`config.mk`:
```
export PLATFORM = asap7
export DESIGN_NAME = ball_shift_ctrl
export DESIGN_NICKNAME = d
export VERILOG_FILES = /design/src/rtl/ball_pkg.sv /design/src/rtl/shift_tick_gen.sv /design/src/rtl/ball_shift_ctrl.sv
export SDC_FILE = /design/constraint.sdc
export NUM_CORES = 1
export LEC_CHECK = 0
export BUFFER_PORTS_ARGS = -buffer_cell BUFx4_ASAP7_75t_R
export CAP_MARGIN = 20
export CORE_AREA = 3 3 12.1 12.3
export CORNER = BC
export CTS_CLUSTER_DIAMETER = 50
export DETAILED_ROUTE_END_ITERATION = 10
export DIE_AREA = 0 0 15.1 15.3
export PLACE_DENSITY = 0.74
export RECOVER_POWER = 100
export SLEW_MARGIN = 20
export SYNTH_ARGS = -nofsm -noshare
export SYNTH_HDL_FRONTEND = slang
export SYNTH_SLANG_ARGS = --single-unit
```
`constraint.sdc`:
```
# times in ps, capacitances in fF
create_clock -name CLKIN -period 780 [get_ports CLKIN]
set_input_delay 78 -clock CLKIN [delete_from_list [all_inputs] [get_ports CLKIN]]
set_output_delay 78 -clock CLKIN [all_outputs]
set_load 0.5 [all_outputs]
```
`src/rtl/ball_pkg.sv`:
```
`default_nettype none
// +----------------------------------------------------------------------+
// | ball_pkg: shared types and constants for the handball court control. |
// | Rev 1.0                                                              |
// +----------------------------------------------------------------------+
package ball_pkg;

  typedef enum logic [2:0] {
    IDLE   = 3'd0,
    SERVE  = 3'd1,
    MOVE_R = 3'd2,
    MOVE_L = 3'd3,
    POINT  = 3'd4,
    OVER   = 3'd5
  } state_t;

  localparam logic       LEFT      = 1'b0;
  localparam logic       RIGHT     = 1'b1;
  localparam logic [1:0] SPEED_MAX = 2'd3;

  function automatic logic [3:0] sat_inc(input logic [3:0] v, input logic [3:0] lim);
    return (v >= lim) ? lim : v + 4'd1;
  endfunction

endpackage
`default_nettype wire

```
`src/rtl/shift_tick_gen.sv`:
```
`default_nettype none
// +----------------------------------------------------------------------+
// | shift_tick_gen: clock-enable divider with clear and variable period. |
// | Rev 1.0                                                              |
// +----------------------------------------------------------------------+
module shift_tick_gen #(
  parameter int DIV_W = 26
) (
  input  logic             CLKIN,
  input  logic             RSTN,
  input  logic             clr,
  input  logic [DIV_W-1:0] period,
  output logic             SHIFT_TICK
);

  localparam logic [DIV_W-1:0] c_ONE = DIV_W'(1);

  logic [DIV_W-1:0] r_count;
  logic             w_last;

  // >= rather than == so a shortened period can never strand the count above it
  assign w_last     = (r_count >= (period - c_ONE));
  assign SHIFT_TICK = w_last;

  always_ff @(posedge CLKIN or negedge RSTN) begin
    if (!RSTN) begin
      r_count <= '0;
    end else if (clr || w_last) begin
      r_count <= '0;
    end else begin
      r_count <= r_count + c_ONE;
    end
  end

endmodule
`default_nettype wire

```
`src/rtl/ball_shift_ctrl.sv`:
```
`default_nettype none
// +----------------------------------------------------------------------+
// | ball_shift_ctrl: handball LED court game FSM, paddles and scoring.   |
// | Rev 1.0                                                              |
// +----------------------------------------------------------------------+
module ball_shift_ctrl
  import ball_pkg::*;
#(
  parameter int N_LED      = 8,
  parameter int BASE_DIV   = 50000,
  parameter int DIV_W      = 26,
  parameter int WIN_SCORE  = 9,
  parameter int HOLD_TICKS = 2
) (
  input  logic             CLKIN,
  input  logic             RSTN,
  input  logic             START,
  input  logic             BTN_L,
  input  logic             BTN_R,
  output logic [N_LED-1:0] LED,
  output logic [3:0]       SCORE_L,
  output logic [3:0]       SCORE_R,
  output logic [1:0]       SPEED,
  output logic             SHIFT_TICK,
  output logic             GAME_OVER
);

  localparam int               POS_W       = (N_LED > 1) ? $clog2(N_LED) : 1;
  localparam logic [POS_W-1:0] c_POS_MAX   = POS_W'(N_LED - 1);
  localparam logic [POS_W-1:0] c_POS_ONE   = POS_W'(1);
  localparam logic [3:0]       c_WIN       = 4'(WIN_SCORE);
  localparam logic [3:0]       c_HOLD_LAST = 4'(HOLD_TICKS - 1);
  localparam logic [DIV_W-1:0] c_BASE      = DIV_W'(BASE_DIV);
  localparam logic [N_LED-1:0] c_LED_LSB   = N_LED'(1);

  state_t           r_state, w_state_nxt;
  logic [POS_W-1:0] r_pos, w_pos_nxt;
  logic [1:0]       r_speed, w_speed_nxt;
  logic [3:0]       r_score_l, w_score_l_nxt, r_score_r, w_score_r_nxt;
  logic [3:0]       r_hold, w_hold_nxt;
  logic             r_server, w_server_nxt;
  logic             r_start_d, r_btnl_d, r_btnr_d;
  logic             w_rise_s, w_rise_l, w_rise_r;
  logic             w_hit, w_pt_l, w_pt_r, w_clr, w_tick, w_moving;
  logic [DIV_W-1:0] w_period;

  assign w_rise_s = START & ~r_start_d;
  assign w_rise_l = BTN_L & ~r_btnl_d;
  assign w_rise_r = BTN_R & ~r_btnr_d;
  assign w_moving = (r_state == MOVE_R) || (r_state == MOVE_L);
  assign w_period = w_moving ? (c_BASE >> r_speed) : c_BASE;
  // The divider only runs while the ball moves or the point display blinks
  assign w_clr    = (w_state_nxt != r_state) || w_hit || !(w_moving || (r_state == POINT));

  shift_tick_gen #(.DIV_W(DIV_W)) u_tick (
    .CLKIN      (CLKIN),
    .RSTN       (RSTN),
    .clr        (w_clr),
    .period     (w_period),
    .SHIFT_TICK (w_tick)
  );

  always_comb begin
    w_state_nxt   = r_state;
    w_pos_nxt     = r_pos;
    w_speed_nxt   = r_speed;
    w_score_l_nxt = r_score_l;
    w_score_r_nxt = r_score_r;
    w_server_nxt  = r_server;
    w_hold_nxt    = r_hold;
    w_hit         = 1'b0;
    w_pt_l        = 1'b0;
    w_pt_r        = 1'b0;
    if (w_rise_s) begin
      w_state_nxt   = SERVE;
      w_pos_nxt     = '0;
      w_speed_nxt   = '0;
      w_score_l_nxt = '0;
      w_score_r_nxt = '0;
      w_server_nxt  = LEFT;
      w_hold_nxt    = '0;
    end else begin
      case (r_state)
        SERVE: begin
          if (r_server == LEFT && w_rise_l) begin
            w_state_nxt = MOVE_R;
            w_speed_nxt = '0;
          end else if (r_server == RIGHT && w_rise_r) begin
            w_state_nxt = MOVE_L;
            w_speed_nxt = '0;
          end
        end
        MOVE_R: begin
          if (w_rise_r) begin
            if (r_pos == c_POS_MAX) begin
              w_hit       = 1'b1;
              w_state_nxt = MOVE_L;
              w_speed_nxt = (r_speed == SPEED_MAX) ? SPEED_MAX : r_speed + 2'd1;
            end else begin
              w_pt_l = 1'b1;
            end
          end else if (w_tick) begin
            if (r_pos == c_POS_MAX) w_pt_l = 1'b1;
            else                    w_pos_nxt = r_pos + c_POS_ONE;
          end
        end
        MOVE_L: begin
          if (w_rise_l) begin
            if (r_pos == '0) begin
              w_hit       = 1'b1;
              w_state_nxt = MOVE_R;
              w_speed_nxt = (r_speed == SPEED_MAX) ? SPEED_MAX : r_speed + 2'd1;
            end else begin
              w_pt_r = 1'b1;
            end
          end else if (w_tick) begin
            if (r_pos == '0) w_pt_r = 1'b1;
            else             w_pos_nxt = r_pos - c_POS_ONE;
          end
        end
        POINT: begin
          if (w_tick) begin
            if (r_hold == c_HOLD_LAST) begin
              if (r_score_l == c_WIN || r_score_r == c_WIN) begin
                w_state_nxt = OVER;
              end else begin
                w_state_nxt = SERVE;
                w_pos_nxt   = (r_server == LEFT) ? '0 : c_POS_MAX;
              end
            end else begin
              w_hold_nxt = r_hold + 4'd1;
            end
          end
        end
        default: ;
      endcase
      if (w_pt_l) begin
        w_state_nxt   = POINT;
        w_score_l_nxt = sat_inc(r_score_l, c_WIN);
        w_server_nxt  = RIGHT;
        w_hold_nxt    = '0;
      end
      if (w_pt_r) begin
        w_state_nxt   = POINT;
        w_score_r_nxt = sat_inc(r_score_r, c_WIN);
        w_server_nxt  = LEFT;
        w_hold_nxt    = '0;
      end
    end
  end

  always_ff @(posedge CLKIN or negedge RSTN) begin
    if (!RSTN) r_state <= IDLE;
    else       r_state <= w_state_nxt;
  end

  always_ff @(posedge CLKIN or negedge RSTN) begin
    if (!RSTN) begin
      r_pos     <= '0;
      r_speed   <= '0;
      r_score_l <= '0;
      r_score_r <= '0;
      r_server  <= LEFT;
      r_hold    <= '0;
      r_start_d <= 1'b0;
      r_btnl_d  <= 1'b0;
      r_btnr_d  <= 1'b0;
    end else begin
      r_pos     <= w_pos_nxt;
      r_speed   <= w_speed_nxt;
      r_score_l <= w_score_l_nxt;
      r_score_r <= w_score_r_nxt;
      r_server  <= w_server_nxt;
      r_hold    <= w_hold_nxt;
      r_start_d <= START;
      r_btnl_d  <= BTN_L;
      r_btnr_d  <= BTN_R;
    end
  end

  always_comb begin
    LED = '0;
    case (r_state)
      SERVE, MOVE_R, MOVE_L: LED = c_LED_LSB << r_pos;
      POINT:                 LED = r_hold[0] ? '0 : '1;
      OVER:                  LED = '1;
      default:               LED = '0;
    endcase
  end

  assign SCORE_L    = r_score_l;
  assign SCORE_R    = r_score_r;
  assign SPEED      = r_speed;
  assign SHIFT_TICK = w_tick;
  assign GAME_OVER  = (r_state == OVER);

endmodule
`default_nettype wire
```
==> impl_metrics.prom, run 1 <==
# TYPE chip_impl_metric gauge
chip_impl_metric{name="max-vdd-ir-drop",unit="uV"} 2440
chip_impl_metric{name="synth-warning-count",unit=""} 1
chip_impl_info{name="hold_path.class",value="in -> reg"} 1
chip_impl_metric{name="clock_path_buffers",unit=""} 2
chip_impl_metric{name="chip_width",unit="um"} 15.1
chip_impl_metric{name="avgViaCountPerCell",unit=""} 7.14
chip_impl_metric{name="holdBufCountCts",unit=""} 0
chip_impl_metric{name="p_leak",unit="nW"} 26.3
chip_impl_info{name="cp-end-kind",value="output pin"} 1
chip_impl_info{name="run_status",value="finished, final reports clean"} 1
chip_impl_metric{name="final_min_period_over_clock_period",unit="%"} 56.0
chip_impl_metric{name="pwr-share-seq",unit="%"} 30.5
chip_impl_metric{name="postCtsSetupBuffers",unit=""} 0
chip_impl_metric{name="detail_routed_net_length_per_standard_cell",unit="um"} 1.93
chip_impl_metric{name="overall_die_area",unit="sq um"} 231
chip_impl_metric{name="detail_route.drc_violations",unit=""} 0
chip_impl_metric{name="final-instance-count-excl-fill",unit=""} 444
chip_impl_metric{name="max_cap_violations",unit=""} 0
chip_impl_metric{name="gate_count_of_the_mapped_netlist",unit=""} 324
chip_impl_metric{name="io_buffer_count",unit=""} 24
chip_impl_metric{name="power.net_switching",unit="mW"} 0.141
chip_impl_metric{name="final_util",unit="%"} 60.3
chip_impl_metric{name="hold_fails_final_rpt",unit=""} 0
chip_impl_metric{name="multi_input_comb_area",unit="sq um"} 25.7
chip_impl_metric{name="ff_latch_area",unit="sq um"} 15.2
chip_impl_metric{name="number_of_global_route_vias_before_repair",unit=""} 2872
chip_impl_metric{name="layout-area-overhead-vs-synth",unit="%"} 11.7
chip_impl_metric{name="std_cell_rows",unit=""} 33
chip_impl_metric{name="finalWeightedCongestion",unit=""} 0.577
chip_impl_metric{name="floorplan.initialDensity",unit="%"} 54.0
chip_impl_info{name="setup.worst_path.start",value="r_state[2]"} 1
chip_impl_info{name="reg2reg_from",value="r_state[2]"} 1
chip_impl_metric{name="detailed_place.area",unit="sq um"} 48.1
chip_impl_info{name="worst_setup_path_start_kind",value="flop"} 1
chip_impl_metric{name="min_clock_period_post_route",unit="ps"} 436
chip_impl_metric{name="path_clk_slew",unit="ps"} 28
chip_impl_metric{name="synth_seq_area_share",unit="%"} 34.8
chip_impl_metric{name="grt.overflow.total",unit=""} 0
chip_impl_metric{name="maxSlewViolCount",unit=""} 0
chip_impl_metric{name="ios",unit=""} 25
chip_impl_metric{name="cp.required",unit="ps"} 702
chip_impl_metric{name="final_critical_path_setup_slack",unit="ps"} 344
chip_impl_metric{name="layout-drive-gt1-share",unit="%"} 34.1
chip_impl_metric{name="design_internal_power",unit="mW"} 0.188
chip_impl_metric{name="final_area",unit="sq um"} 48.7
chip_impl_metric{name="clock_sink_count",unit=""} 40
chip_impl_metric{name="final_sum_of_negative_setup_slack",unit="ps"} 0
chip_impl_metric{name="h_tree_levels",unit=""} 2
chip_impl_metric{name="synth.cell_area",unit="sq um"} 43.6
chip_impl_info{name="rsz0062_at_grt",value="false"} 1
chip_impl_metric{name="synthesis.area_per_instance",unit="sq um"} 0.135
chip_impl_metric{name="power",unit="mW"} 0.329
chip_impl_metric{name="cellPowerDensity",unit="mW/mm^2"} 6750
chip_impl_metric{name="drt_first_pass_iters",unit=""} 3
chip_impl_metric{name="post-place-ws",unit="ps"} 418
chip_impl_metric{name="final.setup_skew",unit="ps"} 4.50
chip_impl_info{name="critical_path_class",value="reg -> out"} 1
chip_impl_metric{name="ant_nets",unit=""} 0
chip_impl_metric{name="antennaDiodeCount",unit=""} 0
chip_impl_metric{name="number_of_buffers_inserted_during_clock_tree_synthesis",unit=""} 5
chip_impl_info{name="timing.critical_path.slowest_stage_cell",value="DFFASRHQNx1_ASAP7_75t_R"} 1
chip_impl_info{name="clk_root_buffer_cell",value="BUFx2_ASAP7_75t_R"} 1
chip_impl_metric{name="p_sw_share",unit="%"} 42.8
chip_impl_metric{name="share_comb_of_total_power",unit="%"} 55.5
chip_impl_metric{name="dp_hpwl",unit="um"} 640
chip_impl_metric{name="synth-seq-cells",unit=""} 40
chip_impl_info{name="timing.rr.end",value="u_tick.r_count[9]"} 1
chip_impl_metric{name="pwr-share-clk",unit="%"} 14.0
chip_impl_metric{name="wire_length_of_the_first_global_routing_pass",unit="um"} 1390
chip_impl_metric{name="ff2ff_setup_slack",unit="ps"} 376
chip_impl_metric{name="layout.filler_cells",unit=""} 487
chip_impl_info{name="yosys_most_used_dff",value="DFFASRHQNx1_ASAP7_75t_R"} 1
chip_impl_metric{name="cp_slowest_stage_delay",unit="ps"} 83
chip_impl_metric{name="worst_skew_pair.late_latency",unit="ps"} 41
chip_impl_metric{name="detail_route.wirelength",unit="um"} 856
chip_impl_info{name="cts_tree",value="done"} 1
chip_impl_metric{name="dieHeight",unit="um"} 15.3
chip_impl_metric{name="place_inst",unit=""} 436
chip_impl_metric{name="cts_resized",unit=""} 0
chip_impl_metric{name="maxSlewHeadroom",unit="%"} 56.0
chip_impl_metric{name="final_layout_net_count",unit=""} 382
chip_impl_info{name="critical_path.cell_chain",value="INVx1 -> OR3x1 -> OA211x2 -> OR4x1 -> OR4x1 -> OA21x2 -> INVx1 -> BUFx4"} 1
chip_impl_metric{name="critPathMaxFanout",unit=""} 15
chip_impl_metric{name="synthDistinctLibCells",unit=""} 43
chip_impl_metric{name="drtIter0Drc",unit=""} 125
chip_impl_metric{name="tightest_slew",unit="ps"} 141
chip_impl_metric{name="grt_max_degree",unit=""} 41
chip_impl_metric{name="whs",unit="ps"} 38.9
chip_impl_metric{name="detailroute.via_count",unit=""} 3168
chip_impl_metric{name="reg2regPathDepth",unit=""} 9
chip_impl_metric{name="timing.critical_path.arrival",unit="ps"} 358
chip_impl_info{name="critical_path.endpoint",value="SHIFT_TICK"} 1
chip_impl_metric{name="async_reset_ff_share",unit="%"} 100
chip_impl_metric{name="placeableCoreArea",unit="sq um"} 80.8
chip_impl_metric{name="fmax",unit="GHz"} 2.29
chip_impl_metric{name="grtUsageTotal",unit="%"} 4.49
chip_impl_metric{name="setup_violations",unit=""} 0
[synth_stat cells, types with 2 or more instances]
master | instances | area share, %
AND4x1_ASAP7_75t_R | 2 | 0.47
OR2x2_ASAP7_75t_R | 4 | 0.80
NAND2x1_ASAP7_75t_R | 19 | 3.8
NOR2x1_ASAP7_75t_R | 11 | 2.2
BUFx2_ASAP7_75t_R | 10 | 1.7
OA33x2_ASAP7_75t_R | 2 | 0.67
OA22x2_ASAP7_75t_R | 3 | 1.0
AOI22x1_ASAP7_75t_R | 2 | 0.67
OA21x2_ASAP7_75t_R | 17 | 4.0
OR3x2_ASAP7_75t_R | 5 | 1.2
DFFASRHQNx1_ASAP7_75t_R | 40 | 35
XNOR2x2_ASAP7_75t_R | 8 | 2.9
AND3x2_ASAP7_75t_R | 3 | 0.70
OA211x2_ASAP7_75t_R | 16 | 4.3
OAI21x1_ASAP7_75t_R | 10 | 2.7
OA31x2_ASAP7_75t_R | 4 | 2.0
AO21x1_ASAP7_75t_R | 24 | 4.8
INVx1_ASAP7_75t_R | 19 | 1.9
OR3x1_ASAP7_75t_R | 16 | 3.2
XOR2x1_ASAP7_75t_R | 2 | 0.80
XOR2x2_ASAP7_75t_R | 5 | 1.8
AO32x1_ASAP7_75t_R | 2 | 0.53
AND2x2_ASAP7_75t_R | 25 | 5.0
OR4x1_ASAP7_75t_R | 15 | 3.5
BUFx3_ASAP7_75t_R | 3 | 0.60
AND3x1_ASAP7_75t_R | 28 | 5.6
AOI21x1_ASAP7_75t_R | 7 | 1.9
BUFx6f_ASAP7_75t_R | 4 | 1.3
AOI211x1_ASAP7_75t_R | 2 | 0.80
INVx2_ASAP7_75t_R | 3 | 0.40
[worst min path at each step]
stage          startpoint    endpoint  cells after the start
2_1_floorplan  SCORE_L[3]  SCORE_L[3]                      1
3_3_place_gp   SCORE_R[3]  SCORE_R[3]                      1
3_5_place_dp   SCORE_L[3]  SCORE_L[3]                      1
4_1_cts             BTN_L    r_btnl_d                      1
5_1_grt             BTN_L    r_btnl_d                      1
6_report            BTN_L    r_btnl_d                      1
[metal layers]
layer	vias to the layer above	wire [um]	global-route usage, %	share of wire [%]
M6	0	0	0	0
M1	1221	-	-	-
M2	1760	366	10.8	43
M3	175	381	8.30	45
M5	0	14	0.977	1.6
M7	-	0	0	0
M4	12	93	1.73	11
[power by group through the flow]
stage / Sequential, mW / Clock, mW / Combinational, mW
2_1_floorplan: 0.0832 / 0 / 0.170
3_3_place_gp: 0.103 / 0 / 0.183
3_5_place_dp: 0.103 / 0 / 0.184
4_1_cts: 0.101 / 0.0466 / 0.185
5_1_grt: 0.102 / 0.0494 / 0.192
6_report: 0.100 / 0.0460 / 0.182
[cells by family (layout without fill, tap and decap cells)]
kind of cell | after synthesis | after routing | share of synthesized area [%]
buffers and inverters | 41 | 56 | 6.28
DFF | 40 | 40 | 34.8
and+or+nand+nor | 134 | 134 | 28.5
xor gates and xnor gates | 15 | 15 | 5.58
adders and majority gates | 1 | 1 | 0.301
other | 1 | 40 | 0.100
AOI/OAI and AO/OA | 92 | 92 | 24.5
[sequential cells by signal, indices dropped and copies added (netlist names)]
| register | flops |
|---|---|
| SCORE_L | 4 |
| SCORE_R | 4 |
| r_server | 1 |
| r_btnl_d | 1 |
| r_hold | 4 |
| r_state | 3 |
| r_start_d | 1 |
| r_pos | 3 |
| u_tick.r_count | 16 |
| r_btnr_d | 1 |
| SPEED | 2 |
[layout by cell type, fill, tap and decap left out, types with 2 or more instances in the layout]
master and count:
AO32x1_ASAP7_75t_R 2, OA211x2_ASAP7_75t_R 16, AND4x1_ASAP7_75t_R 3, OA21x2_ASAP7_75t_R 17
NOR2x1_ASAP7_75t_R 11, OR4x1_ASAP7_75t_R 15, BUFx2_ASAP7_75t_R 7, XOR2x1_ASAP7_75t_R 2
AOI211x1_ASAP7_75t_R 2, TIEHIx1_ASAP7_75t_R 40, OA33x2_ASAP7_75t_R 2, XNOR2x2_ASAP7_75t_R 8
AOI22x1_ASAP7_75t_R 2, AND2x2_ASAP7_75t_R 25, AOI21x1_ASAP7_75t_R 7, BUFx4_ASAP7_75t_R 23
AND3x1_ASAP7_75t_R 28, AND3x2_ASAP7_75t_R 3, OAI21x1_ASAP7_75t_R 10, DFFASRHQNx1_ASAP7_75t_R 40
OA22x2_ASAP7_75t_R 3, AO21x1_ASAP7_75t_R 24, OR2x2_ASAP7_75t_R 4, OR3x2_ASAP7_75t_R 5
XOR2x2_ASAP7_75t_R 5, NAND2x1_ASAP7_75t_R 19, OA31x2_ASAP7_75t_R 4, INVx1_ASAP7_75t_R 24
OR3x1_ASAP7_75t_R 16
[layout make-up]
class                   instances  share of cell area, %
flip-flops and latches         40                   31.1
repair buffers                 24                   4.97
tie cells                      40                   3.59
clock inverters                 1                  0.150
clock buffers                   7                   1.38
well taps                      66                   3.95
multi-input cells             242                   52.7
inverters                      24                   2.16
[worst max-delay path, delay by kind of cell (launching register included)]
family	cells	cell delay, ps
and+or+nand+nor	3	88
AOI/OAI and AO/OA	2	55
buffers and inverters	3	90
DFF	1	83
No activity file was read; power rests on OpenSTA's default activity.
==> inputs of run 2 (changes only) <==
--- a/config.mk
+++ b/config.mk
@@ -12,7 +12,7 @@
 export CTS_CLUSTER_DIAMETER = 50
 export DETAILED_ROUTE_END_ITERATION = 10
 export DIE_AREA = 0 0 15.1 15.3
-export PLACE_DENSITY = 0.74
+export PLACE_DENSITY = 0.77
 export RECOVER_POWER = 100
 export SLEW_MARGIN = 20
 export SYNTH_ARGS = -nofsm -noshare
==> constraint.sdc (replaced) <==
# times in ps, capacitances in fF
create_clock -name CLKIN -period 380 [get_ports CLKIN]
set_input_delay 38 -clock CLKIN [delete_from_list [all_inputs] [get_ports CLKIN]]
set_output_delay 38 -clock CLKIN [all_outputs]
set_load 0.5 [all_outputs]
==> impl_metrics.prom, run 2 (synthesized netlist as in run 1, its figures left out) <==
# TYPE chip_impl_metric gauge
chip_impl_metric{name="design_internal_power",unit="mW"} 0.390
chip_impl_metric{name="final.setup_skew",unit="ps"} 5.15
chip_impl_metric{name="max_cap_violations",unit=""} 0
chip_impl_metric{name="finalWeightedCongestion",unit=""} 0.611
chip_impl_metric{name="drtIter0Drc",unit=""} 83
chip_impl_metric{name="max-vdd-ir-drop",unit="uV"} 4340
chip_impl_metric{name="ant_nets",unit=""} 0
chip_impl_metric{name="final_layout_net_count",unit=""} 389
chip_impl_metric{name="grt.overflow.total",unit=""} 0
chip_impl_metric{name="floorplan.initialDensity",unit="%"} 54.0
chip_impl_metric{name="fmax",unit="GHz"} 2.84
chip_impl_metric{name="multi_input_comb_area",unit="sq um"} 25.6
chip_impl_info{name="hold_path.class",value="in -> reg"} 1
chip_impl_info{name="rsz0062_at_grt",value="false"} 1
chip_impl_metric{name="final-instance-count-excl-fill",unit=""} 451
chip_impl_info{name="largest-register",value="u_tick.r_count"} 1
chip_impl_metric{name="p_leak",unit="nW"} 26.9
chip_impl_info{name="timing.critical_path.slowest_stage_cell",value="DFFASRHQNx1_ASAP7_75t_R"} 1
chip_impl_metric{name="placeableCoreArea",unit="sq um"} 80.8
chip_impl_metric{name="io_buffer_count",unit=""} 24
chip_impl_metric{name="cts_resized",unit=""} 0
chip_impl_metric{name="detail_route.drc_violations",unit=""} 0
chip_impl_metric{name="pwr-share-clk",unit="%"} 14.2
chip_impl_metric{name="detail_routed_net_length_per_standard_cell",unit="um"} 1.89
chip_impl_info{name="cp-end-kind",value="output pin"} 1
chip_impl_metric{name="tightest_slew",unit="ps"} 145
chip_impl_info{name="most_used_cell_along_the_critical_path",value="OR4x1_ASAP7_75t_R"} 1
chip_impl_info{name="clk_root_buffer_cell",value="BUFx2_ASAP7_75t_R"} 1
chip_impl_metric{name="post-place-ws",unit="ps"} 54.3
chip_impl_metric{name="avgViaCountPerCell",unit=""} 7.15
chip_impl_metric{name="cp_slowest_stage_delay",unit="ps"} 64
chip_impl_metric{name="share_comb_of_total_power",unit="%"} 58.9
chip_impl_metric{name="h_tree_levels",unit=""} 2
chip_impl_metric{name="place_inst",unit=""} 440
chip_impl_metric{name="number_of_buffers_inserted_during_clock_tree_synthesis",unit=""} 5
chip_impl_metric{name="detailroute.via_count",unit=""} 3226
chip_impl_metric{name="final_area",unit="sq um"} 49.3
chip_impl_metric{name="timing.critical_path.arrival",unit="ps"} 314
chip_impl_info{name="worst_setup_path_start_kind",value="flop"} 1
chip_impl_metric{name="grt_max_degree",unit=""} 41
chip_impl_metric{name="maxSlewViolCount",unit=""} 0
chip_impl_metric{name="number_of_global_route_vias_before_repair",unit=""} 2838
chip_impl_metric{name="worst_skew_pair.late_latency",unit="ps"} 42
chip_impl_metric{name="drt_first_pass_iters",unit=""} 4
chip_impl_metric{name="layout-area-overhead-vs-synth",unit="%"} 12.9
chip_impl_metric{name="ff_latch_area",unit="sq um"} 15.2
chip_impl_metric{name="ios",unit=""} 25
chip_impl_info{name="critical_path.cell_chain",value="INVx1 -> AND4x1 -> XNOR2x2 -> OR4x1 -> OR4x1 -> OA21x2 -> INVx3 -> BUFx4"} 1
chip_impl_metric{name="hold_fails_final_rpt",unit=""} 0
chip_impl_metric{name="grtUsageTotal",unit="%"} 4.42
chip_impl_info{name="critical_path_class",value="reg -> out"} 1
chip_impl_metric{name="pwr-share-seq",unit="%"} 27.0
chip_impl_metric{name="power.net_switching",unit="mW"} 0.294
chip_impl_info{name="final_cell_mix",value="DFFASRHQNx1_ASAP7_75t_R (40), TIEHIx1_ASAP7_75t_R (40), AND3x1_ASAP7_75t_R (29)"} 1
chip_impl_metric{name="critPathMaxFanout",unit=""} 8
chip_impl_metric{name="cp.required",unit="ps"} 342
chip_impl_metric{name="final_min_period_over_clock_period",unit="%"} 92.6
chip_impl_metric{name="dieHeight",unit="um"} 15.3
chip_impl_metric{name="path_clk_slew",unit="ps"} 32
chip_impl_metric{name="final_critical_path_setup_slack",unit="ps"} 28.0
chip_impl_metric{name="chip_width",unit="um"} 15.1
chip_impl_metric{name="postCtsSetupBuffers",unit=""} 0
chip_impl_metric{name="largest_reg_flops",unit=""} 16
chip_impl_metric{name="final_sum_of_negative_setup_slack",unit="ps"} 0
chip_impl_metric{name="antennaDiodeCount",unit=""} 0
chip_impl_metric{name="dp_hpwl",unit="um"} 652
chip_impl_metric{name="final_util",unit="%"} 60.9
chip_impl_metric{name="std_cell_rows",unit=""} 33
chip_impl_info{name="cts_tree",value="done"} 1
chip_impl_metric{name="clock_path_buffers",unit=""} 2
chip_impl_metric{name="p_sw_share",unit="%"} 42.9
chip_impl_metric{name="maxSlewHeadroom",unit="%"} 54.7
chip_impl_metric{name="wire_length_of_the_first_global_routing_pass",unit="um"} 1370
chip_impl_metric{name="setup_violations",unit=""} 0
chip_impl_metric{name="layout.filler_cells",unit=""} 474
chip_impl_metric{name="overall_die_area",unit="sq um"} 231
chip_impl_info{name="run_status",value="finished, final reports clean"} 1
chip_impl_metric{name="layout-drive-gt1-share",unit="%"} 36.4
chip_impl_metric{name="cellPowerDensity",unit="mW/mm^2"} 13900
chip_impl_metric{name="holdBufCountCts",unit=""} 3
chip_impl_metric{name="clock_sink_count",unit=""} 40
chip_impl_metric{name="detailed_place.area",unit="sq um"} 48.5
chip_impl_metric{name="min_clock_period_post_route",unit="ps"} 352
chip_impl_metric{name="detail_route.wirelength",unit="um"} 852
-- run 2: changes by cell type in the layout (fill, tap and decap cells not counted), moves of 2 or more --
cell	previous run	this run
BUFx2_ASAP7_75t_R	7	11
BUFx3_ASAP7_75t_R	0	2
INVx1_ASAP7_75t_R	24	20
INVx2_ASAP7_75t_R	0	2
INVx4_ASAP7_75t_R	0	2
-- run 2: final cells by class --
class	count	area share, %
tap	66	3.91
sequential	40	30.8
timing repair buffer	31	6.01
inverter	24	2.34
clock inverter	2	0.326
tie	40	3.55
multi-input combinational	242	51.9
clock buffer	6	1.21
-- run 2: worst max-delay path, delay by kind of cell (launching register included) --
family          cells  cell delay [ps]
flops               1               64
buf+inv             3               64
compound gates      1               25
xor+xnor            1               26
simple gates        3               90
-- run 2: routing by layer --
layer,GRT usage (%),routed length (um),part of all wire (%),vias to the layer above
M1,-,-,-,1235
M3,8.34,405,48,167
M5,0.820,10,1.2,0
M6,0,0,0,0
M7,0,0,0,-
M2,10.7,350,41,1809
M4,1.51,85,10,15
-- run 2: through the flow --
stage | hold slack, ps | power, mW
after floorplan | 21.1 | 0.521
after global placement | 44.9 | 0.592
after detailed placement | 45.0 | 0.595
after CTS | 5.64 | 0.690
after global routing | 7.18 | 0.710
final | 9.01 | 0.684
-- run 2: worst paths after layout --
check | slack (ps) | end | from | cells past startpoint
max | 28 | SHIFT_TICK | SPEED[1] | 8
min | 9 | r_start_d | START | 2
max reg2reg | 37 | u_tick.r_count[9] | SPEED[1] | 9
min reg2reg | 46 | r_state[0] | r_start_d | 1
max in group asynchronous | 331 | r_state[0] | RSTN | 1
min in group asynchronous | 12 | u_tick.r_count[5] | RSTN | 1
-- run 2: power by group through the flow --
stage | clock network [mW] | logic [mW] | registers (mW)
after detailed placement | 0 | 0.407 | 0.188
after global placement | 0 | 0.404 | 0.188
after global routing | 0.102 | 0.422 | 0.186
final | 0.0971 | 0.403 | 0.184
after floorplan | 0 | 0.350 | 0.171
after CTS | 0.0972 | 0.409 | 0.184
==> inputs of run 3 (changes only) <==
--- a/config.mk
+++ b/config.mk
@@ -7,14 +7,16 @@
 export LEC_CHECK = 0
 export BUFFER_PORTS_ARGS = -buffer_cell BUFx4_ASAP7_75t_R
 export CAP_MARGIN = 20
-export CORE_AREA = 3 3 12.1 12.3
+export CORE_AREA = 3 3 18.6 18.8
 export CORNER = BC
 export CTS_CLUSTER_DIAMETER = 50
 export DETAILED_ROUTE_END_ITERATION = 10
-export DIE_AREA = 0 0 15.1 15.3
-export PLACE_DENSITY = 0.77
+export DIE_AREA = 0 0 21.6 21.8
 export RECOVER_POWER = 100
 export SLEW_MARGIN = 20
 export SYNTH_ARGS = -nofsm -noshare
 export SYNTH_HDL_FRONTEND = slang
+export SYNTH_HIERARCHICAL = 1
+export SYNTH_MINIMUM_KEEP_SIZE = 0
 export SYNTH_SLANG_ARGS = --single-unit
+export TNS_END_PERCENT = 5
==> impl_metrics.prom, run 3 <==
# TYPE chip_impl_metric gauge
chip_impl_info{name="run_status",value="finished with violations"} 1
chip_impl_info{name="failed_checks",value="setup timing"} 1
chip_impl_metric{name="grtUsageTotal",unit="%"} 3.82
chip_impl_metric{name="final_util",unit="%"} 36.0
chip_impl_info{name="largest-register",value="u_tick/r_count"} 1
chip_impl_metric{name="grt_max_degree",unit=""} 51
chip_impl_metric{name="drtIter0Drc",unit=""} 167
chip_impl_metric{name="io_buffer_count",unit=""} 24
chip_impl_metric{name="h_tree_levels",unit=""} 2
chip_impl_metric{name="final_min_period_over_clock_period",unit="%"} 133
chip_impl_metric{name="clock_sink_count",unit=""} 50
chip_impl_metric{name="layout-drive-gt1-share",unit="%"} 43.3
chip_impl_metric{name="clock_path_buffers",unit=""} 2
chip_impl_metric{name="final.setup_skew",unit="ps"} 4.31
chip_impl_info{name="timing.critical_path.max_delay_family",value="simple AND/OR/NAND/NOR gates"} 1
chip_impl_info{name="hold_path.class",value="in -> reg"} 1
chip_impl_info{name="hold_path.startpoint",value="BTN_R"} 1
chip_impl_info{name="setup.worst_path.start",value="r_state[2]"} 1
chip_impl_metric{name="detail_route.wirelength",unit="um"} 1500
chip_impl_metric{name="avgViaCountPerCell",unit=""} 6.49
chip_impl_metric{name="synth-warning-count",unit=""} 33
chip_impl_metric{name="power",unit="mW"} 0.660
chip_impl_metric{name="max_cap_violations",unit=""} 0
chip_impl_info{name="mostFrequentLayoutCell",value="BUFx3_ASAP7_75t_R"} 1
chip_impl_metric{name="floorplan.initialDensity",unit="%"} 29.8
chip_impl_metric{name="number_of_buffers_inserted_during_clock_tree_synthesis",unit=""} 5
chip_impl_info{name="cp-end-kind",value="flop"} 1
chip_impl_info{name="cts_tree",value="done"} 1
chip_impl_metric{name="detailroute.via_count",unit=""} 5423
chip_impl_metric{name="yosys.area.top_type_share",unit="%"} 26.6
chip_impl_metric{name="final_layout_net_count",unit=""} 726
chip_impl_metric{name="min_clock_period_post_route",unit="ps"} 504
chip_impl_info{name="clk_root_buffer_cell",value="BUFx4_ASAP7_75t_R"} 1
chip_impl_metric{name="finalWeightedCongestion",unit=""} 0.534
chip_impl_metric{name="ant_nets",unit=""} 0
chip_impl_metric{name="hold_fails_final_rpt",unit=""} 0
chip_impl_metric{name="detail_route.drc_violations",unit=""} 0
chip_impl_metric{name="drt_first_pass_iters",unit=""} 3
chip_impl_metric{name="path_clk_slew",unit="ps"} 23
chip_impl_metric{name="layout-area-overhead-vs-synth",unit="%"} 21.0
chip_impl_info{name="final_cell_mix",value="BUFx3_ASAP7_75t_R (84), DFFASRHQNx1_ASAP7_75t_R (50), TIEHIx1_ASAP7_75t_R (50)"} 1
chip_impl_metric{name="max-vdd-ir-drop",unit="uV"} 2500
chip_impl_metric{name="dp_hpwl",unit="um"} 1190
chip_impl_metric{name="overall_die_area",unit="sq um"} 471
chip_impl_metric{name="ios",unit=""} 25
chip_impl_metric{name="final_critical_path_setup_slack",unit="ps"} -124
chip_impl_info{name="worst_setup_path_start_kind",value="flop"} 1
chip_impl_metric{name="antennaDiodeCount",unit=""} 0
chip_impl_metric{name="detail_routed_net_length_per_standard_cell",unit="um"} 1.80
chip_impl_metric{name="cp_slowest_stage_delay",unit="ps"} 53
chip_impl_metric{name="wire_length_of_the_first_global_routing_pass",unit="um"} 2420
chip_impl_metric{name="synthesis.area_per_instance",unit="sq um"} 0.131
chip_impl_metric{name="synth-seq-cells",unit=""} 50
chip_impl_metric{name="p_leak",unit="nW"} 56.1
chip_impl_info{name="synth.top_cells.by_count",value="DFFASRHQNx1_ASAP7_75t_R (50), INVx1_ASAP7_75t_R (44), OA21x2_ASAP7_75t_R (42)"} 1
chip_impl_info{name="yosys_most_used_dff",value="DFFASRHQNx1_ASAP7_75t_R"} 1
chip_impl_metric{name="synth.cell_area",unit="sq um"} 71.2
chip_impl_info{name="rsz0062_at_grt",value="true"} 1
chip_impl_metric{name="cp.buffers_inverters",unit=""} 4
chip_impl_info{name="yosys.cell_count.top_type",value="DFFASRHQNx1_ASAP7_75t_R"} 1
chip_impl_metric{name="cp.required",unit="ps"} 413
chip_impl_info{name="post_synth_main_area_contributors",value="DFFASRHQNx1_ASAP7_75t_R (27%), OA21x2_ASAP7_75t_R (6.0%), OR4x1_ASAP7_75t_R (4.7%)"} 1
chip_impl_metric{name="largest_reg_flops",unit=""} 26
chip_impl_metric{name="gate_count_of_the_mapped_netlist",unit=""} 542
chip_impl_metric{name="chip_width",unit="um"} 21.6
chip_impl_metric{name="async_reset_ff_share",unit="%"} 100
chip_impl_metric{name="post-place-ws",unit="ps"} -128
chip_impl_metric{name="final-instance-count-excl-fill",unit=""} 835
chip_impl_metric{name="hold_path_depth",unit=""} 2
chip_impl_metric{name="final_sum_of_negative_setup_slack",unit="ps"} -4185
chip_impl_metric{name="critPathMaxFanout",unit=""} 15
chip_impl_metric{name="cellPowerDensity",unit="mW/mm^2"} 7660
chip_impl_metric{name="reg2regPathDepth",unit=""} 19
chip_impl_metric{name="number_of_global_route_vias_before_repair",unit=""} 4963
chip_impl_metric{name="place_inst",unit=""} 821
chip_impl_metric{name="synthDistinctLibCells",unit=""} 52
chip_impl_metric{name="maxSlewViolCount",unit=""} 0
chip_impl_metric{name="std_cell_rows",unit=""} 57
chip_impl_metric{name="maxSlewHeadroom",unit="%"} 43.8
chip_impl_info{name="synthDominantAreaCellType",value="DFFASRHQNx1_ASAP7_75t_R"} 1
chip_impl_metric{name="synth_seq_area_share",unit="%"} 26.6
chip_impl_info{name="most_used_cell_along_the_critical_path",value="OR4x1_ASAP7_75t_R"} 1
chip_impl_metric{name="timing.critical_path.arrival",unit="ps"} 537
chip_impl_metric{name="placeableCoreArea",unit="sq um"} 239
chip_impl_metric{name="fmax",unit="GHz"} 1.99
chip_impl_metric{name="grt.overflow.total",unit=""} 0
chip_impl_metric{name="dieHeight",unit="um"} 21.8
chip_impl_info{name="critical_path_class",value="reg -> reg"} 1
chip_impl_info{name="reg2reg_from",value="r_state[2]"} 1
chip_impl_metric{name="worst_skew_pair.late_latency",unit="ps"} 46
chip_impl_metric{name="number_of_cells_on_the_critical_path",unit=""} 19
chip_impl_info{name="timing.critical_path.slowest_stage_cell",value="DFFASRHQNx1_ASAP7_75t_R"} 1
chip_impl_metric{name="tightest_slew",unit="ps"} 180
chip_impl_metric{name="setup_violations",unit=""} 46
chip_impl_info{name="critical_path.cell_chain",value="BUFx6f -> AND3x4 -> BUFx3 -> OR4x1 -> OR4x1 -> OR3x2 -> OA21x2 -> OR4x1 -> OR4x1 -> OR3x1 -> OAI21x1 -> AND3x4 -> OAI21x1 -> OA221x2 -> AO221x2 -> INVx1 -> OA211x2 -> BUFx6f -> AND3x1"} 1
run 3: cell count changes after synthesis, sizes merged, moves of 13 or more:
| cell | before | now |
|---|---|---|
| XNOR2 | 8 | 21 |
| INV | 24 | 47 |
| BUF | 17 | 41 |
| OR3 | 21 | 34 |
| OR4 | 15 | 33 |
| OA21 | 17 | 42 |
run 3: worst paths after layout:
| check | end | slack (ps) |
|---|---|---|
| min in group asynchronous | u_tick/r_count[18] | 21 |
| max | u_tick/r_count[6] | -124 |
| min reg2reg | SCORE_R[3] | 51 |
| max in group asynchronous | r_hold[2] | 319 |
| min | r_btnr_d | 6 |
| max reg2reg | u_tick/r_count[6] | -124 |
run 3: kinds of logic after synthesis:
family                   Yosys count  synth area share, %
AND/OR/NAND/NOR                  229                 32.2
XOR/XNOR                          35                 7.90
buffers and inverters             88                 9.38
adder cells (fa/ha/maj)            4                0.737
AO/OA/AOI/OAI                    133                 23.0
flip-flops                        50                 26.6
other                              3                0.184
run 3: worst reg2reg max path, stage by stage, from the launching register on:
cell                     delay, ps
DFFASRHQNx1_ASAP7_75t_R         53
BUFx6f_ASAP7_75t_R              18
AND3x4_ASAP7_75t_R              19
BUFx3_ASAP7_75t_R               18
OR4x1_ASAP7_75t_R               31
OR4x1_ASAP7_75t_R               38
OR3x2_ASAP7_75t_R               34
OA21x2_ASAP7_75t_R              21
OR4x1_ASAP7_75t_R               30
OR4x1_ASAP7_75t_R               29
OR3x1_ASAP7_75t_R               26
OAI21x1_ASAP7_75t_R             17
AND3x4_ASAP7_75t_R              24
OAI21x1_ASAP7_75t_R             10
OA221x2_ASAP7_75t_R             27
AO221x2_ASAP7_75t_R             25
INVx1_ASAP7_75t_R                6
OA211x2_ASAP7_75t_R             23
BUFx6f_ASAP7_75t_R              18
AND3x1_ASAP7_75t_R              26
run 3: per-stage QoR:
step	area (sq um)	hold slack, ps
final	86.2	6.47
after global routing	86.2	4.69
after CTS	86.4	5.57
after detailed placement	84.8	46.7
after global placement	84.8	46.8
after floorplan	75.7	21.1
run 3: layout make-up:
cell class,instances,area [sq um]
flip-flops and latches,50,19.0
inverters,47,2.27
well taps,114,3.32
repair buffers,120,10.9
clock buffers,6,0.685
multi-input cells,401,45.8
clock inverters,1,0.0729
fillers,1207,153
tie cells,96,4.20
run 3: metal layers:
layer	wire (um)	GRT usage, %
M4	99	1.33
M6	0	0
M5	16	0.549
M2	608	8.41
M3	777	8.09
M7	0	0
run 3: power breakdown:
| group | switching [mW] | internal [mW] | leakage (nW) |
|---|---|---|---|
| Combinational | 0.199 | 0.197 | 50.4 |
| Sequential | 0.0112 | 0.140 | 5.13 |
| Clock | 0.0675 | 0.0451 | 0.582 |
| Total | 0.278 | 0.382 | 56.1 |
run 3: repair_timing:
action | in CTS | in global routing
hold endpoints to repair | 3 | 0
hold buffers | 3 | 0
setup endpoints to repair | 46 | 46
setup buffers | 4 | 0
resized for setup | 8 | 0
pin swaps | 20 | 0
